## src/rtl/risc16b_pkg.sv

```systemverilog
// Shared encodings for the risc16b core: opcodes, R-format function codes,
// the instruction-field view, and small decode helpers.
package risc16b_pkg;

  localparam logic [4:0] OP_R    = 5'b00000;
  localparam logic [4:0] OP_ADDI = 5'b00100;
  localparam logic [4:0] OP_ANDI = 5'b00110;
  localparam logic [4:0] OP_ORI  = 5'b00111;
  localparam logic [4:0] OP_LLI  = 5'b01000;
  localparam logic [4:0] OP_LUI  = 5'b01001;
  localparam logic [4:0] OP_BNEZ = 5'b10000;
  localparam logic [4:0] OP_BEQZ = 5'b10001;
  localparam logic [4:0] OP_BMI  = 5'b10010;
  localparam logic [4:0] OP_BPL  = 5'b10011;
  localparam logic [4:0] OP_J    = 5'b11000;

  localparam logic [4:0] F_NOP = 5'b00000;
  localparam logic [4:0] F_MV  = 5'b00001;
  localparam logic [4:0] F_NOT = 5'b00010;
  localparam logic [4:0] F_XOR = 5'b00011;
  localparam logic [4:0] F_ADD = 5'b00100;
  localparam logic [4:0] F_SUB = 5'b00101;
  localparam logic [4:0] F_SL8 = 5'b01000;
  localparam logic [4:0] F_SR8 = 5'b01001;
  localparam logic [4:0] F_SL  = 5'b01100;
  localparam logic [4:0] F_SR  = 5'b01101;
  localparam logic [4:0] F_AND = 5'b10000;
  localparam logic [4:0] F_OR  = 5'b10001;
  localparam logic [4:0] F_ST  = 5'b10100;
  localparam logic [4:0] F_SB  = 5'b10101;
  localparam logic [4:0] F_LD  = 5'b10110;
  localparam logic [4:0] F_LBU = 5'b10111;

  localparam logic [15:0] NOP_INSN = 16'h0000;

  // I-format shares this layout; its imm8 is {rs, func}.
  typedef struct packed {
    logic [4:0] op;
    logic [2:0] rd;
    logic [2:0] rs;
    logic [4:0] func;
  } insn_t;

  function automatic logic writes_reg(input logic [15:0] ir);
    logic wr;
    wr = 1'b0;
    casez (ir)
      16'b00000_???_???_00001, 16'b00000_???_???_00010,
      16'b00000_???_???_00011, 16'b00000_???_???_00100,
      16'b00000_???_???_00101, 16'b00000_???_???_01000,
      16'b00000_???_???_01001, 16'b00000_???_???_01100,
      16'b00000_???_???_01101, 16'b00000_???_???_10000,
      16'b00000_???_???_10001, 16'b00000_???_???_10110,
      16'b00000_???_???_10111,
      16'b00100_???_????????, 16'b00110_???_????????,
      16'b00111_???_????????, 16'b01000_???_????????,
      16'b01001_???_????????: wr = 1'b1;
      default:                 wr = 1'b0;
    endcase
    return wr;
  endfunction

  function automatic logic [15:0] sext8(input logic [7:0] v);
    return {{8{v[7]}}, v};
  endfunction

endpackage

```

## src/rtl/risc16b_reg_file.sv

```systemverilog
// Eight 16-bit general registers: two combinational read ports, one write port.
module risc16b_reg_file
  import risc16b_pkg::*;
(
  input  logic        clk,
  input  logic        rst,
  input  logic [2:0]  ra_addr,
  output logic [15:0] ra_data,
  input  logic [2:0]  rb_addr,
  output logic [15:0] rb_data,
  input  logic        we,
  input  logic [2:0]  wa,
  input  logic [15:0] wd
);

  logic [15:0] registers [0:7];

  assign ra_data = registers[ra_addr];
  assign rb_data = registers[rb_addr];

  always_ff @(posedge clk or posedge rst) begin
    if (rst) begin
      for (int i = 0; i < 8; i++) begin
        registers[i] <= 16'h0000;
      end
    end else if (we) begin
      registers[wa] <= wd;
    end
  end

endmodule

```

## src/rtl/risc16b_core.sv

```systemverilog
// risc16b core: IF / ID / EX / WB in-order pipeline with full forwarding into ID,
// loads and stores resolved in EX against combinational external memory.
module risc16b_core
  import risc16b_pkg::*;
#(
  parameter logic [15:0] RESET_PC = 16'h0000
) (
  input  logic        clk,
  input  logic        rst,
  output logic [15:0] i_addr,
  output logic        i_oe,
  input  logic [15:0] i_din,
  output logic [15:0] d_addr,
  output logic        d_oe,
  input  logic [15:0] d_din,
  output logic [15:0] d_dout,
  output logic [1:0]  d_we
);

  logic [15:0] if_pc_q, if_pc_d;
  logic [15:0] if_ir_q, if_ir_d;
  logic [15:0] if_ir_pc_q, if_ir_pc_d;
  logic [15:0] id_op1_q, id_op1_d;
  logic [15:0] id_op2_q, id_op2_d;
  logic [7:0]  id_imm_q, id_imm_d;
  logic [15:0] id_pc_q, id_pc_d;
  logic [15:0] id_ir_q, id_ir_d;
  logic [15:0] ex_result_q, ex_result_d;
  logic [15:0] ex_ir_q, ex_ir_d;

  logic [15:0] if_pc;
  insn_t       id_insn;
  insn_t       ex_insn;
  logic [15:0] rf_a_data;
  logic [15:0] rf_b_data;
  logic        ex_fwd;
  logic        wb_we;
  logic [15:0] ex_imm_sx;
  logic [15:0] br_target;
  logic        br_taken;

  assign if_pc   = if_pc_q;
  assign i_addr  = if_pc_q;
  assign i_oe    = 1'b1;
  assign d_addr  = id_op2_q;
  assign id_insn = insn_t'(if_ir_q);
  assign ex_insn = insn_t'(id_ir_q);
  assign wb_we   = writes_reg(ex_ir_q);

  risc16b_reg_file reg_file_inst (
    .clk     (clk),
    .rst     (rst),
    .ra_addr (id_insn.rd),
    .ra_data (rf_a_data),
    .rb_addr (id_insn.rs),
    .rb_data (rf_b_data),
    .we      (wb_we),
    .wa      (ex_ir_q[10:8]),
    .wd      (ex_result_q)
  );

  // Operand fetch: the EX result being computed now wins over the WB result,
  // which wins over the register file, so back-to-back dependencies never stall.
  always_comb begin
    ex_fwd = writes_reg(id_ir_q);
    if (ex_fwd && (ex_insn.rd == id_insn.rd)) begin
      id_op1_d = ex_result_d;
    end else if (wb_we && (ex_ir_q[10:8] == id_insn.rd)) begin
      id_op1_d = ex_result_q;
    end else begin
      id_op1_d = rf_a_data;
    end
    if (ex_fwd && (ex_insn.rd == id_insn.rs)) begin
      id_op2_d = ex_result_d;
    end else if (wb_we && (ex_ir_q[10:8] == id_insn.rs)) begin
      id_op2_d = ex_result_q;
    end else begin
      id_op2_d = rf_b_data;
    end
  end

  always_comb begin
    ex_imm_sx   = sext8(id_imm_q);
    br_target   = id_pc_q + 16'd2 + ex_imm_sx;
    ex_result_d = 16'h0000;
    d_we        = 2'b00;
    d_oe        = 1'b0;
    d_dout      = id_op1_q;
    br_taken    = 1'b0;
    case (ex_insn.op)
      OP_R: begin
        case (ex_insn.func)
          F_MV:  ex_result_d = id_op2_q;
          F_NOT: ex_result_d = ~id_op2_q;
          F_XOR: ex_result_d = id_op1_q ^ id_op2_q;
          F_ADD: ex_result_d = id_op1_q + id_op2_q;
          F_SUB: ex_result_d = id_op1_q - id_op2_q;
          F_SL8: ex_result_d = {id_op2_q[7:0], 8'h00};
          F_SR8: ex_result_d = {8'h00, id_op2_q[15:8]};
          F_SL:  ex_result_d = {id_op2_q[14:0], 1'b0};
          F_SR:  ex_result_d = {1'b0, id_op2_q[15:1]};
          F_AND: ex_result_d = id_op1_q & id_op2_q;
          F_OR:  ex_result_d = id_op1_q | id_op2_q;
          F_ST:  d_we = 2'b11;
          F_SB: begin
            // d_we[0] strobes the even (high) byte lane, d_we[1] the odd lane.
            d_dout = {id_op1_q[7:0], id_op1_q[7:0]};
            d_we   = id_op2_q[0] ? 2'b10 : 2'b01;
          end
          F_LD: begin
            d_oe        = 1'b1;
            ex_result_d = d_din;
          end
          F_LBU: begin
            d_oe        = 1'b1;
            ex_result_d = id_op2_q[0] ? {8'h00, d_din[7:0]} : {8'h00, d_din[15:8]};
          end
          default: ex_result_d = 16'h0000;
        endcase
      end
      OP_ADDI: ex_result_d = id_op1_q + ex_imm_sx;
      OP_ANDI: ex_result_d = id_op1_q & {8'h00, id_imm_q};
      OP_ORI:  ex_result_d = id_op1_q | {8'h00, id_imm_q};
      OP_LLI:  ex_result_d = {8'h00, id_imm_q};
      OP_LUI:  ex_result_d = {id_imm_q, 8'h00};
      OP_BNEZ: br_taken = (id_op1_q != 16'h0000);
      OP_BEQZ: br_taken = (id_op1_q == 16'h0000);
      OP_BMI:  br_taken = id_op1_q[15];
      OP_BPL:  br_taken = ~id_op1_q[15];
      OP_J:    br_taken = 1'b1;
      default: ex_result_d = 16'h0000;
    endcase
  end

  // A taken branch redirects fetch and kills the two younger instructions.
  always_comb begin
    if (br_taken) begin
      if_pc_d = br_target;
      if_ir_d = NOP_INSN;
      id_ir_d = NOP_INSN;
    end else begin
      if_pc_d = if_pc_q + 16'd2;
      if_ir_d = i_din;
      id_ir_d = id_insn;
    end
    if_ir_pc_d = if_pc_q;
    id_pc_d    = if_ir_pc_q;
    id_imm_d   = {id_insn.rs, id_insn.func};
    ex_ir_d    = ex_insn;
  end

  always_ff @(posedge clk or posedge rst) begin
    if (rst) begin
      if_pc_q     <= RESET_PC;
      if_ir_q     <= NOP_INSN;
      if_ir_pc_q  <= RESET_PC;
      id_op1_q    <= 16'h0000;
      id_op2_q    <= 16'h0000;
      id_imm_q    <= 8'h00;
      id_pc_q     <= RESET_PC;
      id_ir_q     <= NOP_INSN;
      ex_result_q <= 16'h0000;
      ex_ir_q     <= NOP_INSN;
    end else begin
      if_pc_q     <= if_pc_d;
      if_ir_q     <= if_ir_d;
      if_ir_pc_q  <= if_ir_pc_d;
      id_op1_q    <= id_op1_d;
      id_op2_q    <= id_op2_d;
      id_imm_q    <= id_imm_d;
      id_pc_q     <= id_pc_d;
      id_ir_q     <= id_ir_d;
      ex_result_q <= ex_result_d;
      ex_ir_q     <= ex_ir_d;
    end
  end

endmodule

```

## config.mk

```make
export PLATFORM = asap7
export DESIGN_NAME = risc16b_core
export DESIGN_NICKNAME = d
export VERILOG_FILES = /design/src/rtl/risc16b_pkg.sv /design/src/rtl/risc16b_reg_file.sv /design/src/rtl/risc16b_core.sv
export SDC_FILE = /design/constraint.sdc
export NUM_CORES = 1
export LEC_CHECK = 0
export BUFFER_PORTS_ARGS = -buffer_cell BUFx2_ASAP7_75t_R
export CAP_MARGIN = 30
export CORE_ASPECT_RATIO = 0.6
export CORE_MARGIN = 1
export CORE_UTILIZATION = 35
export CORNER = WC
export DETAILED_ROUTE_END_ITERATION = 10
export GPL_TIMING_DRIVEN = 0
export PLACE_DENSITY_LB_ADDON = 0.1
export SYNTH_ARGS = -nofsm -noshare
export SYNTH_HDL_FRONTEND = slang
export SYNTH_SLANG_ARGS = --single-unit
```

## constraint.sdc

```tcl
# times in ps, capacitances in fF
create_clock -name clk -period 1640 [get_ports clk]
set_clock_uncertainty 15 [all_clocks]
set_input_delay 164 -clock clk [delete_from_list [all_inputs] [get_ports clk]]
set_output_delay 164 -clock clk [all_outputs]
set_load 5 [all_outputs]
```

Word level (Yosys, flattened, before mapping)
Cells that the tools add are included.
Widths: inputs -> output; s select.
{"block": "classes", "addsub": 6, "n_lt_le_gt_ge": 4, "n_eq_ne": 60, "muxes": 29, "bitwise_logic": 10, "reduce_logical": 11}
{"operator": "$mux 16", "n": 14}
{"operator": "$pmux 16 s13", "n": 1}
{"operator": "$bwmux 128", "n": 1}
{"operator": "$bmux 16 s3", "n": 2}
{"operator": "$pmux 16 s6", "n": 1}
{"operator": "$eq 10x4->1 const B", "n": 8}
{"operator": "$eq 10x5->1 const B", "n": 8}
{"operator": "$eq 5x5->1 const B", "n": 11}
{"operator": "$add 16x16->16", "n": 3}
{"operator": "$demux 16 s3", "n": 1}
{"operator": "$eq 10x2->1 const B", "n": 4}
{"operator": "$eq 10x3->1 const B", "n": 4}
{"operator": "$eq 5x3->1 const B", "n": 8}
{"operator": "$eq 5x4->1 const B", "n": 8}
{"operator": "$reduce_or 18->1", "n": 2}
{"operator": "$add 16x2->16 const B", "n": 2}
{"operator": "$eq 10x1->1 const B", "n": 2}
{"operator": "$and 16x16->16", "n": 1}
{"operator": "$and 16x8->16", "n": 1}
{"operator": "$logic_not 16->1", "n": 1}
{"operator": "$not 16->16", "n": 1}
{"operator": "$or 16x16->16", "n": 1}
{"operator": "$or 16x8->16", "n": 1}
{"operator": "$reduce_bool 16->1", "n": 1}
{"operator": "other kinds (17)", "n": 33}
{"block": "word_totals", "register_bits": 280, "input_bits": 34, "word_cells": 138}

Longest topological paths before layout
Gate-level depths: netlist of run 1.
{"block": "depth", "ltp_word": 6, "mapped_depth": 24, "mapped_depth_nobuf": 22}

Cells and area by module
A second synthesis of run 1 with hierarchy kept.
{"block": "unflattened", "hier_cells": 2133, "hier_area_um2": 285.199}
{"mod": "risc16b_core", "n_inst": 1, "cells_per_inst": 1311, "area_per_inst_um2": 170.717}
{"mod": "risc16b_reg_file", "n_inst": 1, "cells_per_inst": 822, "area_per_inst_um2": 114.482}

Worst setup path after synthesis of run 1
OpenSTA, ideal clock, no wires.
{"block": "synth_path", "path_type": "reg2reg", "start": "register id_imm_q[1]", "end": "register if_pc_q[15], in the netlist i_addr[15]", "t_arrival_ps": 1047.2, "required_ps": 1613.0, "slack_ps": 565.8, "stages_incl_launch_ff": 25, "n_path_buf": 2, "period_less_slack_ps": 1074.2, "cell_sequence": "DFFASRHQNx1 -> BUFx2 -> XNOR2x2 -> AND2x2 -> FAx1 -> OR3x1 -> AO21x1 -> AO21x1 -> OA21x2 -> BUFx2 -> AO21x1 -> AO21x1 -> OAI21x1 -> FAx1 -> OR3x1 -> OR2x2 -> AO22x1 -> OR3x1 -> AO22x1 -> OR2x2 -> OR3x1 -> NAND2x1 -> XNOR2x2 -> AND2x2 -> AO21x1"}
{"block": "synth_between", "elab_chain_cells": 2}
{"element": "start: declaration", "line_no": "risc16b_core.sv:25", "rtl": "logic [7:0] id_imm_q, id_imm_d;"}
{"element": "start signal: assignment", "line_no": "risc16b_core.sv:170", "rtl": "id_imm_q <= id_imm_d;"}
{"element": "$add 16x16->16", "line_no": "risc16b_core.sv:84", "rtl": "br_target = id_pc_q + 16'd2 + ex_imm_sx;"}
{"element": "$mux 16", "line_no": "risc16b_core.sv:137", "rtl": "if (br_taken) begin"}
{"element": "net if_pc_d[15]", "line_no": "risc16b_core.sv:20", "rtl": "logic [15:0] if_pc_q, if_pc_d;"}
{"element": "end signal: assignment", "line_no": "risc16b_core.sv:165", "rtl": "if_pc_q <= if_pc_d;"}
{"element": "end: declaration", "line_no": "risc16b_core.sv:20"}
The timed path passes the listed nets, and every way through them passes these cells.
A chain may end at the register's enable or synchronous reset.

Worst setup path after layout of run 1
Ends and elaborated chain as after synthesis.

==> results.sh, run 1 <==
export IMPL_final_common_cell="TIEHIx1"
export IMPL_rsz0062_at_grt="no"
export IMPL_cts_hold_buf=0
export IMPL_multi_input_area_sq_um=153.1
export IMPL_ys_types=46
export IMPL_area_growth_pct=11.92
export IMPL_grt_pass1_vias=19500
export IMPL_syn_inst=2141
export IMPL_yosys_warnings=1
export IMPL_cp_start_kind="register"
export IMPL_clk_latency_ps=128
export IMPL_cts_sinks=274
export IMPL_diodes=0
export IMPL_wirelength_mm=9.033
export IMPL_die_area_sq_um=924.8
export IMPL_setup_violations=0
export IMPL_finalMaxSlewViolations=0
export IMPL_via_per_inst=8.395
export IMPL_hold_path_class="primary input to async pin"
export IMPL_grt_usage_pct=11.35
export IMPL_cts_buffers=17
export IMPL_cts_reportedPaths_clkPinSlew_ps=27
export IMPL_postCtsSetupRepairBufs=0
export IMPL_coreArea_sq_um=799.5
export IMPL_arrival_ps=1260
export IMPL_final_hold_violation_count=0
export IMPL_dp_cells=2710
export IMPL_design_area_sq_um=314.8
export IMPL_dpl_hpwl_mm=7.244
export IMPL_fillers=4136
export IMPL_clockBufferDepth=3
export IMPL_place_gp_congestion=0.6250
export IMPL_synth_area_sq_um=281.3
export IMPL_p_per_area_mw_per_mm2=3472
export IMPL_first_iter_violations=608
export IMPL_initial_utilization_pct=35.18
export IMPL_num_vias=22990
export IMPL_nets=2567
export IMPL_port_buffers=84
export IMPL_avgSynthCellArea_sq_um=0.1314
export IMPL_fmax_mhz=863.7
export IMPL_dpl_cell_area_sq_um=307.9
export IMPL_synth_seq_area_share_pct=36.93
export IMPL_drc_errors=0
export IMPL_path_max_fanout=8
export IMPL_critPathCaptureType="register"
export IMPL_finalNonFillerCells=2739
export IMPL_cts_root_buf="BUFx8"
export IMPL_ioPinCount=86
export IMPL_rows=81
export IMPL_drive_gt1_share_pct=39.16
export IMPL_finalSetupTns_ps=0
export IMPL_post_route_period_util_pct=70.60
export IMPL_grt_start_max_net_pins=38
export IMPL_globalRoute_totalOverflow=0
export IMPL_outcome="complete, no violations"
export IMPL_p_leak_nw=3134
export IMPL_required_ps=1742
export IMPL_cts_resized=0
export IMPL_finalCriticalPeriod_ps=1158
export IMPL_tightestPinTransition_ps=187.2
export IMPL_final_antenna_net_count=0
export IMPL_cts_tree="built"
export IMPL_synth_top_flop_cell="DFFASRHQNx1"
export IMPL_synth_async_reset_ratio_pct=100.0
export IMPL_die_w_um=38.60
export IMPL_vdd_drop_max_mv=1.005
export IMPL_crit_type="register to register"
export IMPL_die_y_um=23.96
export IMPL_dr_pass1_iters=5
export IMPL_cap_violations=0
export IMPL_grt_pass1_wl_mm=12.73
export IMPL_final_cell_mix="TIEHIx1 (275), DFFASRHQNx1 (274), BUFx2 (271)"
export IMPL_max_slew_margin_pct=41.51
export IMPL_r2r_start="id_imm_q[1]$_DFF_PP0_"
export IMPL_final_seq_area_sq_um=103.9
export IMPL_crit_start="id_imm_q[1]$_DFF_PP0_"
export IMPL_cts_htree_levels=1
export IMPL_wire_per_inst_um=3.298
export IMPL_ys_seq_elements=274
[power breakdown]
group	total, W	switching, W	internal, W
Sequential	0.000313	0.0000614	0.000251
Clock	0.000120	0.0000573	0.0000625
Combinational	0.000660	0.000338	0.000319
[cells by family after synthesis]
family          Yosys count  share of synthesized area [%]
compound gates          643                          25.83
flops                   274                          36.93
other cells               1                        0.01555
simple gates            689                          22.00
buf+inv                 417                          8.635
xor+xnor                 92                          5.251
fa+ha+maj                25                          1.348
[critical path, cell delays in order (launching register included)]
cell,delay [ps]
DFFASRHQNx1,107
BUFx2,67
XNOR2x2,56
AND2x2,33
FAx1,49
OR3x1,56
AO21x1,31
AO21x1,36
OA21x2,29
BUFx2,36
AO21x1,33
AO21x1,35
OAI21x1,17
FAx1,60
OR3x1,62
OR2x2,38
AO22x1,49
OR3x1,47
AO22x1,54
OR2x2,44
OR3x1,48
NAND2x1,23
XNOR2x2,54
AND2x2,30
AO21x1,34
[state kept, by name (all words and copies together), names as in the netlist]
| signal | cells |
|---|---|
| reg_file_inst.registers | 128 |
| d_addr | 16 |
| ex_result_q | 16 |
| i_addr | 16 |
| id_insn | 16 |
| id_op1_q | 16 |
| id_pc_d | 16 |
| id_pc_q | 16 |
| ex_insn | 13 |
| ex_ir_q | 13 |
| id_imm_q | 8 |
[Yosys cell counts (5+ instances only)]
cell / number / area (sq um)
OR3x1: 98 / 8.573
NAND2x1: 187 / 16.36
BUFx2: 185 / 13.49
OR5x1: 6 / 0.6998
INVx1: 219 / 9.579
OA211x2: 185 / 21.58
DFFASRHQNx1: 274 / 103.9
XOR2x2: 27 / 4.330
OA21x2: 103 / 10.51
FAx1: 7 / 1.429
AND4x1: 25 / 2.552
XNOR2x2: 64 / 10.26
OA222x2: 20 / 3.499
AO22x1: 13 / 1.706
OR4x1: 21 / 2.143
NOR2x1: 42 / 3.674
AO221x1: 5 / 0.7290
OA22x2: 10 / 1.458
AND3x1: 59 / 5.161
OAI21x1: 22 / 2.566
AND5x1: 7 / 0.8165
AO32x1: 14 / 1.633
MAJx2: 18 / 2.362
OAI22x1: 11 / 1.604
AO21x1: 127 / 11.11
AND2x2: 202 / 17.67
AOI21x1: 119 / 13.88
OR2x2: 36 / 3.149
[final cells by class]
class | count | share of cell area [%]
sequential | 274 | 32.99
timing repair buffer | 92 | 2.760
clock buffer | 24 | 1.945
tie | 275 | 3.821
clock inverter | 5 | 0.2454
multi-input combinational | 1449 | 48.63
buffer | 192 | 4.552
tap | 203 | 1.880
inverter | 225 | 3.177
[final timing paths]
path / end / slack [ps] / depth (start not counted)
worst max-delay path: i_addr[15]$_DFF_PP0_ / 482 / 24
worst min-delay path: reg_file_inst.registers[96]$_DFFE_PP0P_ / 37 / 2
worst max register to register: i_addr[15]$_DFF_PP0_ / 482 / 24
worst min register to register: id_pc_q[11]$_DFF_PP0_ / 44 / 1
max in group asynchronous: ex_ir_q[0]$_DFF_PP0_ / 1299 / 6
min in group clk: id_pc_q[11]$_DFF_PP0_ / 44 / 1
[layer usage]
layer	global-route usage [%]	wire length, um	vias to the layer above	share of wire [%]
M7	0	0	-	0
M2	32.76	4187	13300	46
M5	1.011	109	4	1.2
M4	5.229	1276	128	14
M6	0	5	0	0.055
M3	17.63	3455	1769	38
M1	-	-	7792	-
[per-stage QoR]
| stage | power [W] | utilization (%) | hold slack (ps) | setup slack [ps] |
|---|---|---|---|---|
| 6_report | 0.001093 | 39.38 | 37.19 | 482.2 |
| 5_1_grt | 0.001131 | 39.38 | 29.21 | 451.2 |
| 4_1_cts | 0.001091 | 39.38 | 31.01 | 486.7 |
| 3_5_place_dp | 0.0009690 | 38.51 | 52.64 | 494.3 |
| 3_3_place_gp | 0.0009663 | 38.19 | 52.57 | -367.8 |
| 2_1_floorplan | 0.0008493 | - | 52.23 | 127.5 |
No activity file was read; power rests on OpenSTA's default activity.
==> run 2: changes to the inputs <==
==> constraint.sdc (replaced) <==
# times in ps, capacitances in fF
create_clock -name clk -period 1065 [get_ports clk]
set_clock_uncertainty 15 [all_clocks]
set_input_delay 106.5 -clock clk [delete_from_list [all_inputs] [get_ports clk]]
set_output_delay 106.5 -clock clk [all_outputs]
set_load 5 [all_outputs]
==> run 2 against run 1 <==
Die area did not move. Critical path depth down 1. Non-clock buffer count rose by 24. Combinational power is 55% higher. Register-to-register slack worse by 460 ps. Cell area grew 0.69%. Sequential cell count unchanged. Global-route usage barely moved. Power grew 55%. Clock power rose by 56%. Setup slack lost 460 ps.
==> results.sh, run 2 (same netlist as run 1, synthesis figures left out) <==
export IMPL_outcome="complete, no violations"
export IMPL_dr_wl_m3_mm=3.502
export IMPL_dr_pass1_iters=4
export IMPL_drive_gt1_share_pct=39.83
export IMPL_grt_usage_pct=11.38
export IMPL_wirelength_mm=9.110
export IMPL_tightestPinTransition_ps=195.8
export IMPL_cts_root_buf="BUFx8"
export IMPL_cts_htree_levels=1
export IMPL_clk_latency_ps=130
export IMPL_p_leak_nw=3167
export IMPL_routed_top_layer="M5"
export IMPL_cts_sinks=274
export IMPL_crit_type="register to register"
export IMPL_final_common_cell="BUFx2"
export IMPL_r2r_end="i_addr[15]$_DFF_PP0_"
export IMPL_place_gp_congestion=0.6270
export IMPL_vdd_drop_max_mv=1.416
export IMPL_final_cell_mix="BUFx2 (293), TIEHIx1 (275), DFFASRHQNx1 (274)"
export IMPL_setup_slack_ps=18.35
export IMPL_reg2reg_depth=23
export IMPL_initial_utilization_pct=35.18
export IMPL_coreArea_sq_um=799.5
export IMPL_first_iter_violations=557
export IMPL_dp_slack_ps=-62.08
export IMPL_clockBufferDepth=3
export IMPL_hp_start="i_din[3]"
export IMPL_via_per_inst=8.458
export IMPL_arrival_ps=1152
export IMPL_required_ps=1170
export IMPL_grt_start_max_net_pins=52
export IMPL_cts_tree="built"
export IMPL_holdPathEnd="id_insn[3]$_DFF_PP0_"
export IMPL_die_w_um=38.60
export IMPL_cts_buffers=17
export IMPL_wire_per_inst_um=3.296
export IMPL_final_hold_violation_count=0
export IMPL_drc_errors=0
export IMPL_wl_m4_mm=1.222
export IMPL_cap_violations=0
export IMPL_num_vias=23380
export IMPL_holdPathStages=3
export IMPL_max_slew_margin_pct=38.80
export IMPL_largest_reg_flops=128
export IMPL_die_y_um=23.96
export IMPL_post_route_util_pct=39.65
export IMPL_r2r_slack_ps=18
export IMPL_post_route_period_util_pct=98.28
export IMPL_diodes=0
export IMPL_port_buffers=84
export IMPL_cts_reportedPaths_clkPinSlew_ps=27
export IMPL_hold_path_class="primary input to register"
export IMPL_area_growth_pct=12.70
export IMPL_cp_start_kind="register"
export IMPL_hold_ws_ps=13.72
export IMPL_top_register="reg_file_inst.registers"
export IMPL_setup_violations=0
export IMPL_fmax_mhz=955.4
export IMPL_globalRoute_totalOverflow=0
export IMPL_final_antenna_net_count=0
export IMPL_finalCriticalPeriod_ps=1047
export IMPL_path_max_fanout=4
export IMPL_rows=81
export IMPL_ioPinCount=86
export IMPL_nets=2591
export IMPL_die_area_sq_um=924.8
export IMPL_finalMaxSlewViolations=0
export IMPL_critPathCaptureType="register"
export IMPL_fillers=4074
export IMPL_grt_pass1_wl_mm=12.75
export IMPL_p_per_area_mw_per_mm2=5334
export IMPL_dpl_hpwl_mm=7.233
export IMPL_wl_m2_mm=4.246
export IMPL_grt_pass1_vias=19300
export IMPL_r2r_start="id_imm_q[1]$_DFF_PP0_"
[run 2: critical path, cell delays in order (launching register included)]
cell,delay (ps)
DFFASRHQNx1,101
BUFx6f,40
XNOR2x2,49
AND2x4,31
FAx1,36
OR3x1,53
AO21x1,32
AO21x1,35
OR3x1,47
AO21x1,32
AO21x1,35
OAI21x1,18
FAx1,52
OR3x1,58
OR2x2,37
AO22x2,44
OR3x1,46
AO22x2,47
OR2x2,40
OR3x1,48
NAND2x1,20
XNOR2x2,53
AND2x2,30
AO21x1,34
[run 2: worst max-delay path by stage]
stage                          startpoint                    to  slack (ps)  depth (start not counted)
floorplan           id_imm_q[1]$_DFF_PP0_  i_addr[15]$_DFF_PP0_         0.3                         24
global placement    id_imm_q[1]$_DFF_PP0_  i_addr[15]$_DFF_PP0_         -57                         24
detailed placement  id_imm_q[1]$_DFF_PP0_  i_addr[15]$_DFF_PP0_         -62                         24
CTS                 id_imm_q[1]$_DFF_PP0_  i_addr[15]$_DFF_PP0_           5                         24
global route        id_imm_q[1]$_DFF_PP0_  i_addr[15]$_DFF_PP0_          -2                         23
finish              id_imm_q[1]$_DFF_PP0_  i_addr[15]$_DFF_PP0_          18                         23
[run 2: metal layers]
layer	up-vias	track usage (%)
M1	7840	-
M2	13510	33.07
M3	1875	17.67
M4	152	4.828
M5	0	1.199
M6	0	0
M7	-	0
[run 2: through the flow]
step / total power (W) / std cells / TNS (ps) / cell area [sq um]
floorplan: 0.001305 / 2415 / 0 / 293.4
global placement: 0.001484 / 2702 / -86.01 / 305.4
detailed placement: 0.001492 / 2708 / -97.63 / 308.0
CTS: 0.001684 / 2760 / 0 / 316.6
global route: 0.001747 / 2764 / -1.763 / 317.0
finish: 0.001691 / 2764 / 0 / 317.0
[run 2: timing repair]
action                     4_1_cts  5_1_grt
setup buffers                    4        5
pin swaps                        2        8
hold buffers                    18        0
setup endpoints to repair        2        9
gates resized for setup          0        4
hold endpoints to repair        28        0
[run 2: final cells by class]
class | count | area, sq um | share of cell area (%)
clock inverters | 6 | 0.8311 | 0.2622
flip-flops and latches | 274 | 103.9 | 32.76
well taps | 203 | 5.919 | 1.867
tie cells | 275 | 12.03 | 3.794
repair buffers | 117 | 10.60 | 3.344
multi-input cells | 1449 | 153.2 | 48.32
clock buffers | 24 | 6.197 | 1.955
plain buffers | 191 | 14.36 | 4.530
inverters | 225 | 10.03 | 3.164
[run 2: report_power, final]
| part | internal [W] | total (W) | leakage [nW] | switching (W) |
|---|---|---|---|---|
| sequential | 0.000387 | 0.000481 | 650 | 0.0000935 |
| combinational | 0.000495 | 0.00102 | 2370 | 0.000525 |
| clock | 0.0000977 | 0.000187 | 142 | 0.0000894 |
==> run 3: changes to the inputs <==
==> constraint.sdc (replaced) <==
# times in ps, capacitances in fF
create_clock -name clk -period 1250 [get_ports clk]
set_clock_uncertainty 15 [all_clocks]
set_input_delay 187.5 -clock clk [delete_from_list [all_inputs] [get_ports clk]]
set_output_delay 187.5 -clock clk [all_outputs]
set_load 5 [all_outputs]
==> run 3 against run 2 <==
Combinational power down 15%. Setup slack better by 75 ps. Utilization down 0.27 points. First-iteration DRC count up 16%. Sequential cell count unchanged. Largest cell class unchanged.
==> results.sh, run 3 (same netlist as run 1, synthesis figures left out) <==
export IMPL_outcome="complete, no violations"
export IMPL_dp_cells=2708
export IMPL_finalSetupTns_ps=0
export IMPL_final_cell_mix="TIEHIx1 (275), DFFASRHQNx1 (274), BUFx2 (271)"
export IMPL_fillers=4050
export IMPL_setup_violations=0
export IMPL_clk_latency_ps=130
export IMPL_postCtsSetupRepairBufs=0
export IMPL_die_y_um=23.96
export IMPL_finalMaxSlewViolations=0
export IMPL_port_buffers=84
export IMPL_rows=81
export IMPL_cts_hold_buf=0
export IMPL_clockBufferDepth=3
export IMPL_dr_pass1_iters=5
export IMPL_dpl_hpwl_mm=7.232
export IMPL_arrival_ps=1260
export IMPL_num_vias=23190
export IMPL_rsz0062_at_grt="no"
export IMPL_cts_reportedPaths_clkPinSlew_ps=24
export IMPL_die_area_sq_um=924.8
export IMPL_post_route_period_util_pct=92.51
export IMPL_wire_per_inst_um=3.297
export IMPL_drive_gt1_share_pct=39.11
export IMPL_cts_tree="built"
export IMPL_cts_buffers=17
export IMPL_p_leak_nw=3132
export IMPL_cts_sinks=274
export IMPL_final_antenna_net_count=0
export IMPL_largest_reg_flops=128
export IMPL_via_per_inst=8.471
export IMPL_die_w_um=38.60
export IMPL_grt_pass1_vias=19520
export IMPL_grt_start_max_net_pins=51
export IMPL_p_per_area_mw_per_mm2=4551
export IMPL_first_iter_violations=647
export IMPL_place_gp_congestion=0.6347
export IMPL_cts_root_buf="BUFx8"
export IMPL_cts_htree_levels=1
export IMPL_hold_path_class="register to register"
export IMPL_finalCriticalPeriod_ps=1156
export IMPL_cp_start_kind="register"
export IMPL_final_hold_violation_count=0
export IMPL_wirelength_mm=9.023
export IMPL_tightestPinTransition_ps=189.4
export IMPL_initial_utilization_pct=35.18
export IMPL_grt_pass1_wl_mm=12.71
export IMPL_vdd_drop_max_mv=1.271
export IMPL_crit_type="register to register"
export IMPL_drc_errors=0
export IMPL_final_common_cell="TIEHIx1"
export IMPL_fmax_mhz=864.8
export IMPL_top_register="reg_file_inst.registers"
export IMPL_cts_resized=0
export IMPL_critPathCaptureType="register"
export IMPL_required_ps=1353
export IMPL_nets=2565
export IMPL_ioPinCount=86
export IMPL_r2r_slack_ps=94
export IMPL_setup_slack_ps=93.62
export IMPL_area_growth_pct=11.94
export IMPL_coreArea_sq_um=799.5
export IMPL_path_max_fanout=8
export IMPL_diodes=0
export IMPL_grt_usage_pct=11.33
export IMPL_finalNonFillerCells=2737
export IMPL_cap_violations=0
export IMPL_globalRoute_totalOverflow=0
export IMPL_max_slew_margin_pct=40.80
export IMPL_dp_slack_ps=104.6
[run 3: changes by cell type in the layout (fill, tap and decap cells not counted), sizes merged]
cell,delta
INV,-2
CKINVDC,+1
BUF,-26
[run 3: report_power, final]
group	switching, W	internal, W	total (W)	leakage [nW]
Combinational	0.000442	0.000419	0.000864	2340
Sequential	0.0000803	0.000330	0.000411	650
Clock	0.0000770	0.0000816	0.000159	140
Total	0.000600	0.000830	0.00143	3130
[run 3: layout make-up]
cell class / instances / area [sq um] / share of cell area, %
timing repair buffer: 90 / 8.515 / 2.704
sequential: 274 / 103.9 / 32.99
buffer: 192 / 14.33 / 4.552
multi-input combinational: 1449 / 153.1 / 48.62
clock inverter: 5 / 1.035 / 0.3287
tie: 275 / 12.03 / 3.820
inverter: 225 / 10.03 / 3.186
clock buffer: 24 / 6.065 / 1.926
tap: 203 / 5.919 / 1.880
[run 3: through the flow]
step	hold slack, ps	util (%)	instance area [sq um]	total power [W]
floorplan	52.23	-	293.3	0.001111
global placement	52.58	38.19	305.3	0.001265
detailed placement	52.72	38.50	307.8	0.001270
CTS	49.83	39.38	314.9	0.001430
global route	48.89	39.38	314.9	0.001484
finish	47.16	39.38	314.9	0.001433
[run 3: critical path, cell delays in order (launching register included)]
cell and delay [ps]:
DFFASRHQNx1 107, BUFx2 69, XNOR2x2 56, AND2x2 34, FAx1 49, OR3x1 57, AO21x1 32, AO21x1 36
OA21x2 28, BUFx2 36, AO21x1 33, AO21x1 35, OAI21x1 17, FAx1 60, OR3x1 63, OR2x2 37
AO22x1 49, OR3x1 47, AO22x1 53, OR2x2 44, OR3x1 47, NAND2x1 22, XNOR2x2 54, AND2x2 31
AO21x1 34
[run 3: path summary, 6_finish.rpt]
path / from / cells past startpoint / endpoint
hold reg to reg: id_pc_d[5]$_DFF_PP0_ / 1 / id_pc_q[5]$_DFF_PP0_
min in group asynchronous: rst / 2 / id_insn[9]$_DFF_PP0_
hold / removal: id_pc_d[5]$_DFF_PP0_ / 1 / id_pc_q[5]$_DFF_PP0_
setup reg to reg: id_imm_q[1]$_DFF_PP0_ / 24 / i_addr[15]$_DFF_PP0_
max in group asynchronous: rst / 6 / d_addr[10]$_DFF_PP0_
setup / recovery: id_imm_q[1]$_DFF_PP0_ / 24 / i_addr[15]$_DFF_PP0_
[run 3: metal layers]
layer | GRT usage [%] | vias to the layer above | wire length, um
M4 | 5.588 | 153 | 1322
M1 | - | 7789 | -
M2 | 32.45 | 13370 | 4139
M5 | 1.161 | 7 | 127
M3 | 17.40 | 1870 | 3428
M6 | 0 | 0 | 5
M7 | 0 | - | 0
